`config.mk`:
```
export PLATFORM = asap7
export DESIGN_NAME = cmp_seq_ctrl
export DESIGN_NICKNAME = d
export VERILOG_FILES = /design/src/rtl/cmp_seq_ctrl.sv
export SDC_FILE = /design/constraint.sdc
export NUM_CORES = 1
export LEC_CHECK = 0
export ABC_AREA = 1
export BUFFER_PORTS_ARGS = -buffer_cell BUFx2_ASAP7_75t_R
export CAP_MARGIN = 0
export CORE_MARGIN = 2
export CORE_UTILIZATION = 58
export CORNER = WC
export CTS_BUF_LIST = BUFx16f_ASAP7_75t_R
export DETAILED_ROUTE_END_ITERATION = 16
export GPL_ROUTABILITY_DRIVEN = 0
export GPL_TIMING_DRIVEN = 1
export PLACE_DENSITY = 0.82
export SLEW_MARGIN = 20
export SYNTH_ARGS = -nofsm -noshare
export SYNTH_HDL_FRONTEND = slang
export SYNTH_SLANG_ARGS = --single-unit
```
`constraint.sdc`:
```
# times in ps, capacitances in fF
create_clock -name clk -period 680 [get_ports clk]
set_input_delay 68 -clock clk [delete_from_list [all_inputs] [get_ports clk]]
set_output_delay 68 -clock clk [all_outputs]
set_load 5 [all_outputs]
```
`src/rtl/cmp_seq_ctrl.sv`:
```
// Multi-cycle unsigned compare of two SLICE*CHUNKS-bit operands using one SLICE-bit slice.
// Walks chunks MSB first and exits on the first unequal chunk, or after the LSB chunk.
module cmp_seq_ctrl #(
  parameter int SLICE  = 6,
  parameter int CHUNKS = 4
) (
  input  logic                         clk,
  input  logic                         reset_n,
  input  logic                         start,
  input  logic [SLICE*CHUNKS-1:0]      a,
  input  logic [SLICE*CHUNKS-1:0]      b,
  output logic                         ready,
  output logic                         done,
  output logic                         ageb,
  output logic                         agtb,
  output logic                         aeqb,
  output logic [$clog2(CHUNKS+1)-1:0]  nchunks
);

  localparam int W  = SLICE * CHUNKS;
  localparam int IW = (CHUNKS > 1) ? $clog2(CHUNKS) : 1;
  localparam int NW = $clog2(CHUNKS + 1);

  typedef enum logic [1:0] {IDLE, CMP, DONE} state_t;

  state_t            state_q, state_d;
  logic [W-1:0]      ra, rb;
  logic [IW-1:0]     idx;
  logic [NW-1:0]     cnt;
  logic [SLICE-1:0]  ca, cb;
  logic              chunk_gt, chunk_eq, last_chunk;

  function automatic logic [SLICE-1:0] chunk_of(input logic [W-1:0] v, input logic [IW-1:0] i);
    chunk_of = v[i*SLICE +: SLICE];
  endfunction

  assign ca         = chunk_of(ra, idx);
  assign cb         = chunk_of(rb, idx);
  assign chunk_gt   = (ca > cb);
  assign chunk_eq   = (ca == cb);
  assign last_chunk = (idx == '0);

  always_comb begin
    state_d = state_q;
    ready   = 1'b0;
    done    = 1'b0;
    case (state_q)
      IDLE: begin
        ready = 1'b1;
        if (start) state_d = CMP;
      end
      CMP: begin
        if (!chunk_eq || last_chunk) state_d = DONE;
      end
      DONE: begin
        done    = 1'b1;
        state_d = IDLE;
      end
      default: state_d = IDLE;
    endcase
  end

  always_ff @(posedge clk or negedge reset_n) begin
    if (!reset_n) begin
      state_q <= IDLE;
    end else begin
      state_q <= state_d;
    end
  end

  // Operand capture, chunk walk and result registers; results move only on CMP exit.
  always_ff @(posedge clk or negedge reset_n) begin
    if (!reset_n) begin
      ra      <= '0;
      rb      <= '0;
      idx     <= '0;
      cnt     <= '0;
      agtb    <= 1'b0;
      aeqb    <= 1'b0;
      ageb    <= 1'b0;
      nchunks <= '0;
    end else begin
      case (state_q)
        IDLE: begin
          if (start) begin
            ra  <= a;
            rb  <= b;
            idx <= IW'(CHUNKS - 1);
            cnt <= '0;
          end
        end
        CMP: begin
          if (!chunk_eq) begin
            agtb    <= chunk_gt;
            aeqb    <= 1'b0;
            ageb    <= chunk_gt;
            nchunks <= cnt + NW'(1);
          end else if (last_chunk) begin
            agtb    <= 1'b0;
            aeqb    <= 1'b1;
            ageb    <= 1'b1;
            nchunks <= NW'(CHUNKS);
          end else begin
            idx <= idx - IW'(1);
            cnt <= cnt + NW'(1);
          end
        end
        default: ;
      endcase
    end
  end

endmodule

```
==> impl_results.md <==
- Status: complete, no violations
- Worst Hold Class: primary input to asynchronous set/reset pin
- Final period util: 86.08%
- Tot Pwr: 0.6311 mW
- CP Capture Type: flip-flop
- N_diodes: 0
- Fmax: 1.708 GHz
- Top cells by count, synth: 82 x NOR2x1, 61 x DFFASRHQNx1, 50 x AO21x1, 39 x NAND2x1, 28 x INVx1
- WL M2: 361 um
- WL final: 943 um
- CTS Buf Count: 9
- R2R setup slack: 95 ps
- FILL cells: 475
- Cells resized by post-CTS repair: 0
- Final setup viols: 0
- Mapped Area: 52.90 sq um
- Site Rows: 34
- Worst R2R Path Depth: 12
- Tmin final: 585.4 ps
- Final hold slack: 27.01 ps
- Avg WL per Cell: 1.702 um
- Synth area leader: DFFASRHQNx1
- Netlist cell types: 25
- Arr. time, crit path: 614 ps
- Remaining Overflow, GRT: 0
- First-pass GRT wire length: 1564 um
- Clk Latency, worst-skew pair: 64 ps
- Fin worst setup slack: 94.63 ps
- Sum Neg Setup Slack: 0 ps
- Cell Pwr Density: 10040 nW/um^2
- H-Tree Depth: 3
- Endpoint of the worst register-to-register path: idx[1]
- Share of flip-flops with an asynchronous set or reset: 100.0%
- Share of the yosys chip area belonging to registers: 43.72%
- Initial Utilization: 60.97%
- I/O Pins: 59
- Die height: 13.55 um
- Synth Register Bits: 61
- Hpwl dp: 722.2 um
- M3 Wirelength: 449 um
- Via density: 6.022
- Detail Route Antenna Nets: 0
- Post-route DRC: 0
- Worst-case clock skew: 4.529 ps
- Setup Slack @ Placement: 100.3 ps
- Slew Viols, Final: 0
- Inst Count DP: 538
- CP Launch Type: flip-flop
- Number of max-cap violations: 0
- Nets: 532
- Top-count cell post-synth: NOR2x1
- RSZ-0062 raised after global routing: false
- FF+latch area: 23.12 sq um
- Largest net degree at the start of global routing: 71
- Critical path origin: idx[0]
- Die Wd: 13.55 um
- Vias in the first global route: 3223
- Yosys warning count: 1
- Number of port buffers: 58
- Clk sinks: 61
- First drt pass iteration count: 4
- Crit Path Max Fanout: 20
- Proportion of layout cells with a drive suffix above 1: 23.46%
- Layout Cells excl Fill: 554
- Overall Global Routing Usage: 6.603%
- Via count: 3336
- Peak supply drop: 0.003483 V
- Die ar.: 183.6 sq um
- Worst-Margin Slew: 238.3 ps
- Synth Area per Inst: 0.1449 sq um
- Clk slew on worst S/H paths: 14 ps
- Synth top area share: 43.72%
- Syn Inst Count: 365
- First-iteration detailed-routing DRC count: 63
- Worst slew margin: 25.54%
- Post-CTS Hold Fix Bufs: 0
- Worst-case clock buffer depth: 2
- Ys flop type: DFFASRHQNx1
- Area contributors post-synth: DFFASRHQNx1 44%, NOR2x1 14%, AO21x1 8.3%
- M4 wire length: 82 um
- Setup Fix Bufs, Post-CTS: 0
- Core footprint: 86.75 sq um
- Origin of the critical flop-to-flop path: idx[0]
- WP data required: 709 ps
- Crit path kind: flip-flop to flip-flop
- Root Driver: BUFx16f
- Area growth syn-to-layout: 18.80%
- Final Hold Fails: 0
- CTS tree: built
- Leakage: 548.9 nW
- Multi-input gate area: 25.57 sq um
==> metal layers <==
metal	global-route usage [%]	part of all wire (%)
M7	0	0
M4	2.534	8.7
M3	12.32	48
M2	14.86	38
M5	2.818	5.3
M6	0	0
==> cells by family (layout without fill, tap and decap cells) <==
family | Yosys count | in the layout | share of synthesized area (%)
simple gates | 154 | 154 | 28.20
compound gates | 91 | 91 | 17.36
flops | 61 | 61 | 43.72
buf+inv | 49 | 110 | 7.856
xor+xnor | 9 | 9 | 2.784
other cells | 1 | 61 | 0.08269
==> placed cells by master (no fill, tap or decap) <==
cell and instances:
NOR3x2 1, INVx3 2, NAND2x2 13, TIEHIx1 61, AO21x1 50, NAND2x1 39
XOR2x1 2, OA21x2 2, XNOR2x2 4, OR3x1 1, OAI22x1 2, NOR2x1 82
BUFx3 2, NAND3x1 1, DFFASRHQNx1 61, INVx2 4, AND2x2 3, AOI21x1 15
INVx1 29, BUFx2 62, BUFx16f 9, BUFx5 1, INVx8 1, OAI21x1 22
XOR2x2 3, NOR2x2 7, AND3x1 7
==> per-stage QoR <==
| step | utilization [%] | instance area (sq um) |
|---|---|---|
| 5_1_grt | 72.44 | 62.84 |
| 3_3_place_gp | 68.62 | 59.53 |
| 4_1_cts | 72.44 | 62.84 |
| 6_report | 72.44 | 62.84 |
| 3_5_place_dp | 68.62 | 59.53 |
| 2_1_floorplan | - | 55.52 |
==> final cells by class <==
type	instances	share of cell area, %
clock buffers	9	4.594
multi-input cells	254	40.70
flip-flops and latches	61	36.80
clock inverters	7	0.6729
repair buffers	65	7.657
well taps	68	3.155
tie cells	61	4.246
inverters	29	2.181
==> where the power goes <==
group	leakage (nW)	total [mW]	internal, mW	switching (mW)
Combinational	339	0.341	0.143	0.197
Sequential	141	0.179	0.141	0.0380
Clock	69.0	0.111	0.0730	0.0383
==> worst max-delay path by stage <==
stage | endpoint | slack (ps)
final | idx[1] | 95
after floorplan | nchunks[2] | 170
after CTS | idx[1] | 97
after global routing | idx[1] | 75
after detailed placement | idx[1] | 100
after global placement | nchunks[2] | 110
==> sequential cells by signal, indices dropped and copies added, names as in the netlist <==
register and flops:
state_q 2, ageb 1, ra 24, aeqb 1, agtb 1, cnt 3
nchunks 3, rb 24, idx 2
==> critical path: stages, from the launching register on <==
cell and delay [ps]:
DFFASRHQNx1 126, BUFx3 79, AOI21x1 33, OAI21x1 25, NAND2x1 37, NOR2x1 32, INVx1 21, AOI21x1 21
NAND2x2 28, NOR3x2 31, AOI21x1 52, NAND2x1 31, NAND2x1 23
(Power assumes the default switching activity.)
